--- config.mk ---
export PLATFORM = ihp-sg13g2
export DESIGN_NAME = load_store_unit
export DESIGN_NICKNAME = d
export VERILOG_FILES = /design/src/rtl/lsu_pkg.sv /design/src/rtl/load_extract.sv /design/src/rtl/load_store_unit.sv
export SDC_FILE = /design/constraint.sdc
export NUM_CORES = 1
export LEC_CHECK = 0
export BUFFER_PORTS_ARGS = -buffer_cell sg13g2_buf_1
export CORE_ASPECT_RATIO = 2
export CORE_MARGIN = 24
export CORE_UTILIZATION = 40
export DETAILED_ROUTE_END_ITERATION = 12
export GPL_ROUTABILITY_DRIVEN = 0
export PLACE_DENSITY = 0.66
export SLEW_MARGIN = 20
export SYNTH_ARGS = -nofsm -noshare
export SYNTH_HDL_FRONTEND = slang
export SYNTH_HIERARCHICAL = 1
export SYNTH_SLANG_ARGS = --single-unit
--- constraint.sdc ---
create_clock -name clk -period 1.7 [get_ports clk]
set_input_delay 0.085 -clock clk [delete_from_list [all_inputs] [get_ports clk]]
set_output_delay 0.085 -clock clk [all_outputs]
set_load 0.005 [all_outputs]
--- src/rtl/lsu_pkg.sv ---
// Shared state encoding, access-size constants and address helpers for the
// load/store unit and its load aligner.
package lsu_pkg;

    typedef enum logic [2:0] {
        IDLE,
        LD_A,
        LD_B,
        LD_FIN,
        ST
    } lsu_state_e;

    localparam logic [2:0] SZ_B = 3'd1;
    localparam logic [2:0] SZ_H = 3'd2;
    localparam logic [2:0] SZ_W = 3'd4;

    // Any size other than byte or halfword is a word access.
    function automatic logic [2:0] norm_size(input logic [2:0] size);
        return (size == SZ_B || size == SZ_H) ? size : SZ_W;
    endfunction

    function automatic logic crosses_word(input logic [1:0] offset, input logic [2:0] size);
        return ({2'b00, offset} + {1'b0, size}) > 4'd4;
    endfunction

    // Sizes are powers of two, so addr % size is the offset masked by size-1.
    function automatic logic is_aligned(input logic [1:0] offset, input logic [2:0] size);
        return (offset & (size[1:0] - 2'd1)) == 2'd0;
    endfunction

endpackage

--- src/rtl/load_extract.sv ---
// Combinational load aligner: selects size bytes starting at offset from the
// little-endian pair {w1, w0} and zero- or sign-extends them to 32 bits.
module load_extract
    import lsu_pkg::*;
(
    input  logic [31:0] w0,
    input  logic [31:0] w1,
    input  logic [1:0]  offset,
    input  logic [2:0]  size,
    input  logic        is_unsigned,
    output logic [31:0] result
);

    logic [31:0] window;

    assign window = 32'({w1, w0} >> {offset, 3'b000});

    always_comb begin
        // NOTE: assign a default before the case so no path leaves result unassigned (no latch).
        result = window;
        case (size)
            SZ_B:    result = {{24{~is_unsigned & window[7]}}, window[7:0]};
            SZ_H:    result = {{16{~is_unsigned & window[15]}}, window[15:0]};
            default: ;
        endcase
    end

endmodule

--- src/rtl/load_store_unit.sv ---
// Load/store unit driving a synchronous data memory: loads may span two words,
// misaligned stores are split into single-byte writes.
module load_store_unit
    import lsu_pkg::*;
(
    input  logic        clk,
    input  logic        rst_n,
    input  logic        req_valid,
    output logic        req_ready,
    input  logic        req_is_store,
    input  logic [2:0]  req_size,
    input  logic        req_unsigned,
    input  logic [31:0] req_addr,
    input  logic [31:0] req_wdata,
    output logic        resp_valid,
    output logic [31:0] resp_rdata,
    output logic        mem_read,
    output logic        mem_write,
    output logic [2:0]  xfer_size,
    output logic [31:0] mem_addr,
    output logic [31:0] mem_wdata,
    input  logic [31:0] mem_rdata
);

    lsu_state_e  state;
    logic [31:0] addr_q;
    logic [31:0] wdata_q;
    logic [31:0] w0_q;
    logic [2:0]  size_q;
    logic        unsigned_q;
    logic [1:0]  k_q;

    logic        span;
    logic        aligned;
    logic        last_byte;
    logic [31:0] word0;
    logic [31:0] ext_w0;
    logic [31:0] load_result;

    assign word0     = {addr_q[31:2], 2'b00};
    assign span      = crosses_word(addr_q[1:0], size_q);
    assign aligned   = is_aligned(addr_q[1:0], size_q);
    assign last_byte = aligned || (k_q == size_q[1:0] - 2'd1);
    assign req_ready = (state == IDLE);

    // Without a span the only word fetched is the one arriving in LD_FIN.
    assign ext_w0 = span ? w0_q : mem_rdata;

    load_extract u_load_extract (
        .w0          (ext_w0),
        .w1          (mem_rdata),
        .offset      (addr_q[1:0]),
        .size        (size_q),
        .is_unsigned (unsigned_q),
        .result      (load_result)
    );

    always_comb begin
        mem_read  = 1'b0;
        mem_write = 1'b0;
        xfer_size = 3'd0;
        mem_addr  = 32'd0;
        mem_wdata = 32'd0;
        case (state)
            LD_A: begin
                mem_read  = 1'b1;
                xfer_size = SZ_W;
                mem_addr  = word0;
            end
            LD_B: begin
                mem_read  = 1'b1;
                xfer_size = SZ_W;
                mem_addr  = word0 + 32'd4;
            end
            ST: begin
                mem_write = 1'b1;
                if (aligned) begin
                    xfer_size = size_q;
                    mem_addr  = addr_q;
                    mem_wdata = wdata_q;
                end else begin
                    xfer_size = SZ_B;
                    mem_addr  = addr_q + 32'(k_q);
                    mem_wdata = {24'd0, 8'(wdata_q >> {k_q, 3'b000})};
                end
            end
            default: ;
        endcase
    end

    always_ff @(posedge clk or negedge rst_n) begin
        if (!rst_n) begin
            state      <= IDLE;
            addr_q     <= 32'd0;
            wdata_q    <= 32'd0;
            w0_q       <= 32'd0;
            size_q     <= 3'd0;
            unsigned_q <= 1'b0;
            k_q        <= 2'd0;
            resp_valid <= 1'b0;
            resp_rdata <= 32'd0;
        end else begin
            // NOTE: non-blocking assignments so every register samples pre-edge values.
            resp_valid <= 1'b0;
            case (state)
                IDLE: begin
                    if (req_valid) begin
                        addr_q     <= req_addr;
                        wdata_q    <= req_wdata;
                        size_q     <= norm_size(req_size);
                        unsigned_q <= req_unsigned;
                        k_q        <= 2'd0;
                        state      <= req_is_store ? ST : LD_A;
                    end
                end
                LD_A: state <= span ? LD_B : LD_FIN;
                LD_B: begin
                    w0_q  <= mem_rdata;
                    state <= LD_FIN;
                end
                LD_FIN: begin
                    resp_valid <= 1'b1;
                    resp_rdata <= load_result;
                    state      <= IDLE;
                end
                ST: begin
                    k_q <= k_q + 2'd1;
                    if (last_byte) begin
                        resp_valid <= 1'b1;
                        resp_rdata <= 32'd0;
                        state      <= IDLE;
                    end
                end
                default: state <= IDLE;
            endcase
        end
    end

endmodule

=== After elaboration in Yosys (flattened, before gate mapping) ===
Cells that the tools add are included.

* Output and inout bits: 103
* Bits of input ports: 104
* Register bits after elaboration: 138

* Shifts and indexed selects: 2
* Mux-type cells: 22
* Reduce and logical (&&, ||, !) cells: 11
* $add $sub $neg: 5
* Eq/ne operators: 11
* Bitwise operators: 4
* Magnitude comparators: 1

{| class="wikitable"
|+ Operators with widths
! operator !! count
|-
| 2-to-1 mux 32 bit || 5
|-
| one-hot mux 32 bit (2 select lines) || 2
|-
| one-hot mux 32 bit (3 select lines) || 1
|-
| >> shifter 64 x 5 -> 32 bit || 1
|-
| adder 32 x 2 -> 32 bit || 1
|-
| adder 32 x 3 -> 32 bit (second input constant) || 1
|-
| >> shifter 32 x 5 -> 8 bit || 1
|-
| 2-to-1 mux 3 bit || 5
|-
| equality test 3 x 2 -> 1 bit (second input constant) || 4
|-
| one-hot mux 3 bit (4 select lines) || 1
|-
| equality test 3 x 1 -> 1 bit (second input constant) || 3
|-
| AND reduction 2 bit || 4
|-
| one-hot mux 3 bit (2 select lines) || 1
|-
| adder 2 x 3 -> 4 bit || 1
|-
| greater-than comparator 4 x 3 -> 1 bit (second input constant) || 1
|-
| 2-to-1 mux 1 bit || 4
|-
| != test 2 bit (second input constant) || 2
|-
| one-hot mux 2 bit (2 select lines) || 1
|-
| nonzero test 2 bit || 2
|-
| equality test 3 bit (second input constant) || 1
|-
| logical NOT 3 bit || 1
|-
| adder 2 x 1 -> 2 bit (second input constant) || 1
|-
| AND 1 bit || 2
|-
| AND 2 bit || 1
|-
| other kinds (8) || 9
|}

=== Depth between registers and ports, before layout ===
Gate-level depths: netlist of the first run.

* Depth after elaboration: 7
* Mapped depth: 13
* Mapped depth without buffers: 8

=== By module ===
The synthesis of the first run kept the hierarchy.

{| class="wikitable"
|+ Modules (own cells, without submodules)
! module !! sequential area each (um2) !! instances !! cells an instance !! area each (um2)
|-
| load_store_unit || 6760.5 || 1 || 751 || 13737.9
|-
| load_extract || 0.0 || 1 || 104 || 1908.7
|}

=== Worst setup path after synthesis of the first run ===
No wires, ideal clock.

* Path type: flip-flop to flip-flop
* Start: reg size_q[1]
* End: reg resp_rdata[10]
* Cell stages (with the launch flop): 14
* Library setup time: 126 ps
* Arrival time: 1600 ps
* Path slack: -26 ps
* Buffers on the path: 5
* Data required time: 1574 ps
* Cells stage by stage: dfrbpq_1 > buf_2 > nand2_1 > a22oi_1 > buf_1 > buf_1 > mux2_1 > mux4_1 > nand4_1 > buf_4 > buf_8 > o21ai_1 > nand3_1 > o21ai_1

* Longest elaborated chain between the ends: 7
* Elaborated cells between the ends (all ways): 16

{| class="wikitable"
|+ Ends and longest elaborated chain
! what !! RTL line !! text
|-
| from (decl) || load_store_unit.sv:29 || <nowiki>logic [2:0] size_q;</nowiki>
|-
| from (signal assigned) || load_store_unit.sv:110 || <nowiki>size_q <= norm_size(req_size);</nowiki>
|-
| adder 2 x 3 -> 4 bit || lsu_pkg.sv:23 || <nowiki>return ({2'b00, offset} + {1'b0, size}) > 4'd4;</nowiki>
|-
| greater-than comparator 4 x 3 -> 1 bit || lsu_pkg.sv:23 ||
|-
| 2-to-1 mux 32 bit || load_store_unit.sv:47 || <nowiki>assign ext_w0 = span ? w0_q : mem_rdata;</nowiki>
|-
| via ext_w0[7] || load_store_unit.sv:37 || <nowiki>logic [31:0] ext_w0;</nowiki>
|-
| >> shifter 64 x 5 -> 32 bit || load_extract.sv:16 || <nowiki>assign window = 32'({w1, w0} >> {offset, 3'b000});</nowiki>
|-
| AND 1 bit || load_extract.sv:22 || <nowiki>SZ_B: result = {{24{~is_unsigned & window[7]}}, window[7:0]};</nowiki>
|-
| one-hot mux 32 bit (2 select lines) || load_extract.sv:21 || <nowiki>case (size)</nowiki>
|-
| via load_result[10] || load_store_unit.sv:38 || <nowiki>logic [31:0] load_result;</nowiki>
|-
| one-hot mux 32 bit (2 select lines) || load_store_unit.sv:105 || <nowiki>case (state)</nowiki>
|-
| to (signal assigned) || load_store_unit.sv:123 || <nowiki>resp_rdata <= load_result;</nowiki>
|-
| to (decl) || load_store_unit.sv:16 || <nowiki>output logic [31:0] resp_rdata,</nowiki>
|}

The timed path passes the listed nets, and every way through them passes these cells.
A chain may end at the register's enable or synchronous reset.

=== Worst setup path in the final report of the first run ===
* Start: reg size_q[1]
* End: out mem_addr[29]

* Longest elaborated chain between the ends: 5

{| class="wikitable"
|+ Ends and longest elaborated chain
! what !! RTL line !! text
|-
| subtractor 2 x 1 -> 2 bit || lsu_pkg.sv:28 || <nowiki>return (offset & (size[1:0] - 2'd1)) == 2'd0;</nowiki>
|-
| AND 2 bit || lsu_pkg.sv:28 ||
|-
| logical NOT 2 bit || lsu_pkg.sv:28 ||
|-
| 2-to-1 mux 32 bit || load_store_unit.sv:77 || <nowiki>if (aligned) begin</nowiki>
|-
| one-hot mux 32 bit (3 select lines) || load_store_unit.sv:64 || <nowiki>case (state)</nowiki>
|-
| to (decl) || load_store_unit.sv:20 || <nowiki>output logic [31:0] mem_addr,</nowiki>
|}

No other way between the ends.

==> results of run 1 <==
## path summary, 6_finish.rpt
path	startpoint	to	slack (ns)	cells after the start
setup reg to reg	addr_q[1]	resp_rdata[22]	0.04	12
min in group asynchronous	rst_n	resp_rdata[29]	0.13	1
setup / recovery	size_q[1]	mem_addr[29]	-0.03	10
max in group asynchronous	rst_n	addr_q[2]	1.05	4
hold reg to reg	resp_rdata[25]	resp_rdata[25]	0.29	2
hold / removal	req_size[0]	size_q[0]	0.02	4
## metal layers
layer	up-vias	track usage, %	part of all wire (%)
Metal5	-	0	0.0094
Metal4	2	0.605	7.2
Metal3	382	12.1	39
Metal2	3939	24.7	54
Metal1	4178	-	-
## placed cells by master (no fill, tap or decap), drive strengths merged
cell type	netlist	layout
o21ai	96	96
nor3	17	17
nand2b	16	16
mux4	32	32
nand4	9	9
buf	82	475
nand3	73	73
or3	2	2
nor4	3	3
and4	2	2
xnor2	4	4
nand3b	2	2
a221oi	7	7
or2	5	5
a21oi	24	24
xor2	3	3
dfrbpq	138	138
nand2	36	36
nor2b	7	7
nor2	34	34
inv	62	72
dlygate4sd3	0	100
a21o	13	13
and2	31	31
mux2	134	134
a22oi	19	19
and3	4	4
## registers in the layout, indices dropped and copies added (netlist names), 2 cells and up
signal	cells
addr_q	32
resp_rdata	32
w0_q	32
wdata_q	32
size_q	3
state	3
k_q	2
## logic make-up after synthesis
logic type             Yosys count  share of synthesized area [%]
AO/OA/AOI/OAI                  159                           10.0
XOR/XNOR                         7                          0.649
buffers and inverters          144                           8.89
flip-flops                     138                           43.2
multiplexers                   166                           23.3
AND/OR/NAND/NOR                241                           13.9
## repair_timing
item                                    4_1_cts  5_1_grt
pin swaps                                    23       40
hold endpoints to repair                    101        0
setup buffers                                37       39
hold buffers                                100        0
resized for setup                            65       86
endpoints found under the setup margin       62       79
## worst max-delay path, delay by kind of cell (launching register included)
| family | cells | cell delay (ns) |
|---|---|---|
| buffers and inverters | 4 | 0.44 |
| AO/OA/AOI/OAI | 3 | 0.34 |
| AND/OR/NAND/NOR | 3 | 0.30 |
| flip-flops | 1 | 0.20 |
## layout make-up
cell class / instances / area (um^2)
clock inverters: 10 / 54.4
inverters: 62 / 339
repair buffers: 526 / 5360
multi-input cells: 573 / 7590
clock buffers: 49 / 1500
fillers: 2019 / 16900
flip-flops and latches: 138 / 6800
## power groups by stage
stage,Combinational [mW],Clock [mW],Sequential [mW]
6_report,8.56,4.00,7.47
5_1_grt,9.25,4.21,7.61
4_1_cts,7.94,4.04,7.45
3_5_place_dp,7.35,0,7.46
3_3_place_gp,7.27,0,7.44
2_1_floorplan,5.69,0,7.18
## per-stage QoR
step,cell area (um^2),setup TNS [ns]
floorplan,15600,0
global placement,17300,-0.00463
detailed placement,17300,-0.0184
CTS,21000,-0.0878
global route,21600,-4.22
finish,21600,-0.217
==> results.json, run 1 <==
{
  "outcome": "finished with violations",
  "violations_in_the_final_reports": "max-fanout violations, negative setup slack",
  "synth_ff_type": "sg13g2_dfrbpq_1",
  "grt_pass1_wl_um": 61800,
  "detailedPlacementHpwl_um": 31900,
  "postRouteWirelength_um": 42400,
  "floorplan.core_area_um2": 38500,
  "synth_area_leader_cell": "sg13g2_dfrbpq_1",
  "yosys.cell_count.top_type": "sg13g2_dfrbpq_1",
  "max_cap_viol_count": 0,
  "detail_route.wirelength.metal2_um": 22900,
  "timing.critical_path.slowest_cell_delay_ns": 0.20,
  "clockBufferDepth": 3,
  "antennaDiodeCount": 0,
  "detailed_route_vias_per_instance": 6.26,
  "drive_above_1_share_pct": 16.1,
  "worst_hold_slack_ns": 0.0168,
  "netlist_area_um2": 15600,
  "ctsRootBufferMaster": "sg13g2_buf_8",
  "buffer_ports.inserted": 206,
  "max-vdd-ir-drop_mv": 21.2,
  "synth_top_area_share_pct": 43.2,
  "overflow_left_after_global_routing": 0,
  "routed_wl_metal3_um": 16400,
  "timing.critical_path.cells": "buf_8 > nand2b_1 > a22oi_1 > buf_2 > a21oi_2 > buf_8 > nor2_1 > nand3_1 > a22oi_1 > buf_2",
  "critical_path.endpoint_type": "primary output",
  "clock_power_share_pct": 20.0,
  "global_route.usage.total_pct": 8.95,
  "boundaryPins": 207,
  "leakage_nw": 1240,
  "tritoncts": "built",
  "finish.net_count": 1454,
  "worst_path_max_delay_cell": "sg13g2_dfrbpq_2",
  "timing_max_transition_violations_final": 0,
  "routedWlPerCell_um": 31.2,
  "netSwitchingFraction_pct": 29.3,
  "critical_path_arrival_ns": 1.65,
  "worstPathRequired_ns": 1.62,
  "netlist_top_cells_area": "sg13g2_dfrbpq_1 43%, sg13g2_mux2_1 16%, sg13g2_mux4_1 7.8%, sg13g2_o21ai_1 5.6%, sg13g2_nand3_1 4.2%",
  "die_height_um": 328,
  "grt_pass1_vias": 8258,
  "drc": 0,
  "placed_cells": 1125,
  "final.setup_skew_ns": 0.00698,
  "min-delay-path-class": "input pin to flip-flop",
  "fmaxAchievable_mhz": 577,
  "drv_fanout": 1,
  "antenna_violating_nets_left": 0,
  "std_cell_rows": 73,
  "area.growth.synth_to_final_pct": 38.3,
  "syn_nets": 959,
  "power_density_nw_per_um2": 926,
  "power.sequential.fraction_pct": 37.3,
  "taps": 0,
  "antenna_found_initial": 0,
  "clk_latency_ns": 0.37,
  "tightestPinTransition_ns": 0.283,
  "ys.warnings.count": 4,
  "ctsHtreeMaxLevel": 5,
  "final.period_utilization_pct": 102,
  "total_power_mw": 20.0,
  "cts.clk_slew.worst_paths_ns": 0.03,
  "share_of_synthesized_area_occupied_by_flip_flops_and_latches_pct": 43.2,
  "drt_first_iter_violations": 596,
  "final_core_util_pct": 56.2,
  "grt_start_max_net_pins": 17,
  "timing.setup.critical_path_class": "flip-flop to primary output",
  "starting_utilization_of_the_core_area_pct": 40.6,
  "slew_hr_pct": 88.7,
  "synth_commonest_cells": "138 x sg13g2_dfrbpq_1, 134 x sg13g2_mux2_1, 96 x sg13g2_o21ai_1",
  "clock-sinks": 138,
  "floorplan.die.width_um": 188,
  "detailedPlace.worstSlack_ns": -0.0184,
  "share_comb_of_total_power_pct": 42.8,
  "postSynthRegisterBits": 138,
  "wl_metal4_um": 3040,
  "synth.lib_cells_used.distinct": 36,
  "layoutNonFillerInstCount": 1358,
  "drt_pre_antenna_iters": 5,
  "report.final.setup_viol": 12,
  "dieArea_um2": 61600,
  "cts_buffers": 49,
  "internal_power_mw": 14.2,
  "final_hold_viol_count": 0,
  "post-route-min-period_ns": 1.73,
  "finalWorstSetupSlack_ns": -0.0322,
  "synthesis.area_per_instance_um2": 18.3,
  "postSynthCellCount": 855,
  "crit_path_start_kind": "flip-flop",
  "worstPathMaxFanout": 5,
  "total_switching_power_mw": 5.87,
  "grt_setup_unrepaired": "yes",
  "vias": 8501
}
No activity file was read; power rests on OpenSTA's default activity.
==> inputs of run 2 (changes only) <==
- BUFFER_PORTS_ARGS: -buffer_cell sg13g2_buf_1 -> default
- DONT_BUFFER_PORTS: default -> 1
- PLACE_DENSITY: 0.66 -> 0.6
==> run 2 against run 1 <==
  * The run ends with negative hold slack, max-fanout violations unresolved
  * Register-to-register slack about the same
  * Sequential share of layout area up 2.7 points
  * Global-route usage down 0.17 points
  * Fmax up 2.4%
  * Cell area down 7.9%
  * Count of clock-buffer cells in the layout unchanged
  * Critical endpoint unchanged
  * Highest routed layer is now Metal4
==> results.json, run 2 (synthesis results as in run 1) <==
{
  "outcome": "finished with violations",
  "violations_in_the_final_reports": "negative hold slack, max-fanout violations",
  "die_height_um": 328,
  "grt_pass1_wl_um": 58900,
  "worstPathMaxFanout": 4,
  "final_hold_viol_count": 79,
  "fmaxAchievable_mhz": 591,
  "min-delay-path-class": "input pin to asynchronous set/reset pin",
  "ctsHtreeMaxLevel": 5,
  "crit_path_start_kind": "flip-flop",
  "final_common_cell": "sg13g2_mux2_1",
  "max-vdd-ir-drop_mv": 15.5,
  "area.growth.synth_to_final_pct": 27.3,
  "slew_hr_pct": 87.5,
  "routedWlPerCell_um": 36.6,
  "buffer_ports.inserted": 0,
  "antenna_violating_nets_left": 0,
  "boundaryPins": 207,
  "antenna_found_initial": 0,
  "tns_ns": 0,
  "grt_start_max_net_pins": 83,
  "total_power_mw": 19.1,
  "floorplan.core_area_um2": 38500,
  "grt_setup_unrepaired": "yes",
  "dieArea_um2": 61600,
  "drv_fanout": 1,
  "layout.cells.most_common_list": "134 x sg13g2_mux2_1, 133 x sg13g2_buf_1, 122 x sg13g2_dfrbpq_1",
  "vias": 7440,
  "finalWorstSetupSlack_ns": 0.00764,
  "post-route-min-period_ns": 1.69,
  "clk_latency_ns": 0.38,
  "antennaDiodeCount": 0,
  "cpLargestDelayFamily": "simple AND/OR/NAND/NOR gates",
  "path_buf_inv": 1,
  "timing.critical_path.cells": "nand4_1 > nor3_2 > buf_2 > nand4_1 > nor2_1 > nand3_1 > a22oi_1",
  "std_cell_rows": 73,
  "detailedPlacementHpwl_um": 30100,
  "timing.critical_path.slowest_cell_delay_ns": 0.21,
  "leakage_nw": 1330,
  "drt_first_iter_violations": 464,
  "critical_path.endpoint_type": "primary output",
  "timing.setup.critical_path_class": "flip-flop to primary output",
  "cts_buffers": 49,
  "drive_above_1_share_pct": 15.4,
  "finish.net_count": 1227,
  "postRouteWirelength_um": 41400,
  "ctsRootBufferMaster": "sg13g2_buf_8",
  "tritoncts": "built",
  "floorplan.die.width_um": 188,
  "detailedPlace.worstSlack_ns": -0.0676,
  "global_route.usage.total_pct": 8.78,
  "detailed_route_vias_per_instance": 6.58,
  "report.final.setup_viol": 0,
  "clock-sinks": 138,
  "tightestPinTransition_ns": 0.313,
  "critical_path_arrival_ns": 1.61,
  "overflow_left_after_global_routing": 0,
  "final.setup_skew_ns": 0.00734,
  "grt_pass1_vias": 7318,
  "worstPathRequired_ns": 1.62,
  "max_cap_viol_count": 0,
  "clockBufferDepth": 3,
  "cts.clk_slew.worst_paths_ns": 0.03,
  "power_density_nw_per_um2": 960,
  "final.period_utilization_pct": 99.6,
  "timing_max_transition_violations_final": 0,
  "drc": 0,
  "cpMostUsedCell": "sg13g2_nand4_1",
  "taps": 0,
  "worst_hold_slack_ns": -0.141,
  "starting_utilization_of_the_core_area_pct": 40.6,
  "worst_path_max_delay_cell": "sg13g2_nor3_2",
  "drt_pre_antenna_iters": 4
}
==> run 2: cell types whose count changed in the layout (fill, tap and decap cells not counted), sizes merged <==
cell and delta:
dlygate4sd3 +7, buf -234
==> run 2: area by class of cell <==
type | instances | area, um^2
inverter | 62 | 339
clock buffer | 49 | 1500
clock inverter | 10 | 54.4
fill | 2114 | 18600
multi-input combinational | 573 | 7650
timing repair buffer | 299 | 3580
sequential | 138 | 6790
==> run 2: through the flow <==
| stage | instance area (um^2) | cells | utilization, % |
|---|---|---|---|
| after floorplan | 15600 | 855 | - |
| after global placement | 15600 | 892 | 40.5 |
| after detailed placement | 15600 | 892 | 40.5 |
| after CTS | 19200 | 1081 | 49.9 |
| after global routing | 19900 | 1131 | 51.7 |
| final | 19900 | 1131 | 51.7 |
==> run 2: metal layers <==
layer	GRT usage, %	up-vias	routed length, um
Metal5	0	-	0
Metal2	23.4	3488	22700
Metal4	0.166	0	1680
Metal3	12.8	240	17100
Metal1	-	3712	-
==> run 2: repair_timing <==
item,CTS,global route
resized for setup,36,64
hold endpoints to repair,160,0
setup buffers,24,40
endpoints found under the setup margin,69,73
pin swaps,16,36
hold buffers,107,0
cloned,0,0
==> run 2: where the power goes <==
group,switching (mW),internal (mW),total [mW]
Clock,1.20,2.81,4.00
Sequential,0.902,6.69,7.59
Combinational,3.46,4.07,7.53
==> run 2: worst register-to-register path: cells and delay by family (launching register included) <==
kind	cells	stage delay, ns
flip-flops	1	0.21
multiplexers	2	0.42
AND/OR/NAND/NOR	3	0.27
AO/OA/AOI/OAI	3	0.25
buffers and inverters	3	0.38
==> run 2: path summary, 6_finish.rpt <==
| kind | start | endpoint | slack, ns | cells past startpoint |
|---|---|---|---|---|
| setup / recovery | addr_q[7] | mem_addr[29] | 0.008 | 7 |
| hold / removal | rst_n | wdata_q[7] | -0.14 | 0 |
| setup reg to reg | size_q[1] | resp_rdata[27] | 0.03 | 11 |
| hold reg to reg | size_q[2] | size_q[2] | 0.31 | 2 |
| max in group asynchronous | rst_n | resp_rdata[27] | 0.64 | 5 |
| min in group clk | req_valid | addr_q[15] | 0.04 | 3 |
==> inputs of run 3 (changes only) <==
--- a/config.mk
+++ b/config.mk
@@ -10,2 +10,3 @@
 export CORE_UTILIZATION = 40
+export CTS_CLUSTER_DIAMETER = 40
 export DETAILED_ROUTE_END_ITERATION = 12
==> constraint.sdc (replaced) <==
create_clock -name clk -period 1.7 [get_ports clk]
set_input_delay 0.255 -clock clk [delete_from_list [all_inputs] [get_ports clk]]
set_output_delay 0.255 -clock clk [all_outputs]
set_load 0.005 [all_outputs]
==> run 3 against run 2 <==
  * The run ends with max-fanout violations, negative setup slack unresolved
  * Sequential cell count unchanged
  * Count of clock-buffer cells in the layout did not move
  * Clock power hardly changed
  * Combinational power increased by 6.5%
  * Sequential share of layout area down 0.78 points
  * Core utilization up 1.2 points
  * Register-to-register slack worse by 0.05 ns
  * Critical path type unchanged
==> results.json, run 3 (synthesis results as in run 1) <==
{
  "final_hold_viol_count": 0,
  "tightestPinTransition_ns": 0.334,
  "fmaxAchievable_mhz": 554,
  "worst_path_max_delay_cell": "sg13g2_or3_2",
  "dieArea_um2": 61600,
  "timing.critical_path.slowest_cell_delay_ns": 0.25,
  "timing_max_transition_violations_final": 0,
  "critical_path.endpoint_type": "primary output",
  "clk_latency_ns": 0.38,
  "drt_pre_antenna_iters": 5,
  "path_buf_inv": 1,
  "post-route-min-period_ns": 1.81,
  "worstReg2RegEnd": "resp_rdata[10]",
  "grt_setup_unrepaired": "yes",
  "postRouteWirelength_um": 41000,
  "drv_fanout": 1,
  "finalWorstSetupSlack_ns": -0.105,
  "worstPathMaxFanout": 5,
  "outcome": "finished with violations",
  "cpLargestDelayFamily": "simple AND/OR/NAND/NOR gates",
  "crit_path_end": "mem_addr[27]",
  "std_cell_rows": 73,
  "total_power_mw": 19.6,
  "timing.critical_path.depth": 7,
  "slew_hr_pct": 86.7,
  "overflow_left_after_global_routing": 0,
  "global_route.usage.total_pct": 8.73,
  "r2r_slack_ns": -0.02,
  "tritoncts": "built",
  "worstReg2RegStart": "size_q[1]",
  "grt_start_max_net_pins": 139,
  "min-delay-path-class": "input pin to asynchronous set/reset pin",
  "die_height_um": 328,
  "buffer_ports.inserted": 0,
  "layout.cells.most_common_list": "142 x sg13g2_buf_1, 132 x sg13g2_mux2_1, 121 x sg13g2_dfrbpq_1",
  "timing.critical_path.cells": "nand4_1 > nor3_2 > buf_8 > nand3_1 > or3_2 > nor3_2 > a21o_1",
  "starting_utilization_of_the_core_area_pct": 40.6,
  "crit_start": "addr_q[7]",
  "taps": 0,
  "final.setup_skew_ns": 0.00646,
  "detailed_route_vias_per_instance": 6.49,
  "ctsHtreeMaxLevel": 5,
  "vias": 7501,
  "cts_buffers": 49,
  "crit_path_start_kind": "flip-flop",
  "max_cap_viol_count": 0,
  "antennaDiodeCount": 0,
  "max-vdd-ir-drop_mv": 27.6,
  "final_core_util_pct": 52.9,
  "antenna_violating_nets_left": 0,
  "final.period_utilization_pct": 106,
  "grt_pass1_vias": 7344,
  "n_fill_cell": 2066,
  "drive_above_1_share_pct": 18.8,
  "area.growth.synth_to_final_pct": 30.3,
  "grt_pass1_wl_um": 59100,
  "power_density_nw_per_um2": 959,
  "register_area_um2": 6790,
  "reg2reg_depth": 12,
  "leakage_nw": 1320,
  "drt_first_iter_violations": 509,
  "critical_path_arrival_ns": 1.55,
  "routedWlPerCell_um": 35.5,
  "worst_hold_slack_ns": 0.00497,
  "timing.setup.critical_path_class": "flip-flop to primary output",
  "floorplan.die.width_um": 188,
  "floorplan.core_area_um2": 38500,
  "report.final.setup_viol": 39,
  "multiInputGateArea_um2": 7720,
  "cts.clk_slew.worst_paths_ns": 0.03,
  "ctsRootBufferMaster": "sg13g2_buf_8",
  "cpMostUsedCell": "sg13g2_nor3_2",
  "antenna_found_initial": 0,
  "clock-sinks": 138,
  "boundaryPins": 207,
  "finish.net_count": 1251,
  "worstPathRequired_ns": 1.44,
  "final_common_cell": "sg13g2_buf_1",
  "violations_in_the_final_reports": "max-fanout violations, negative setup slack",
  "clockBufferDepth": 3,
  "drc": 0,
  "detailedPlacementHpwl_um": 30000
}
-- run 3: through the flow --
step                      setup TNS (ns)  cell area [um^2]  setup slack [ns]  cells
after detailed placement               0             15700           0.00456    903
final                              -1.66             20400            -0.105   1155
after floorplan                        0             15600            0.0165    855
after global placement                 0             15700           0.00958    903
after global routing               -9.14             20400            -0.236   1155
after CTS                          -1.72             19500            -0.123   1116
-- run 3: what timing repair did --
action / CTS / global route
pin swaps: 53 / 50
setup endpoints to repair: 65 / 96
setup buffers: 70 / 34
hold endpoints to repair: 87 / 11
resized for setup: 90 / 83
hold buffers: 87 / 11
-- run 3: layout make-up --
cell class	count	area share, %
Multi-Input combinational cell	573	37.8
Sequential cell	138	33.3
Timing Repair Buffer	323	19.6
Clock buffer	49	7.37
Inverter	62	1.66
Clock inverter	10	0.267
-- run 3: worst min path at each step --
stage,startpoint,endpoint,slack [ns],cells after the start
after floorplan,resp_rdata[18],resp_rdata[18],0.28,2
after global placement,w0_q[16],w0_q[16],0.31,1
after detailed placement,w0_q[26],w0_q[26],0.31,1
after CTS,req_addr[19],addr_q[19],0.0005,1
after global routing,mem_rdata[4],w0_q[4],0.002,1
final,rst_n,wdata_q[22],0.005,0
-- run 3: per-layer routing --
| metal | GRT usage [%] | wire [um] | part of all wire, % | vias to the layer above |
|---|---|---|---|---|
| Metal2 | 23.4 | 22100 | 54 | 3440 |
| Metal4 | 0.605 | 2390 | 5.8 | 2 |
| Metal5 | 0 | 9 | 0.022 | - |
| Metal1 | - | - | - | 3767 |
| Metal3 | 12.3 | 16500 | 40 | 292 |
-- run 3: report_power, final --
part / internal, mW / total (mW) / switching, mW
Clock: 2.81 / 4.01 / 1.21
Sequential: 6.69 / 7.53 / 0.840
Combinational: 4.36 / 8.02 / 3.66
Total: 13.9 / 19.6 / 5.70
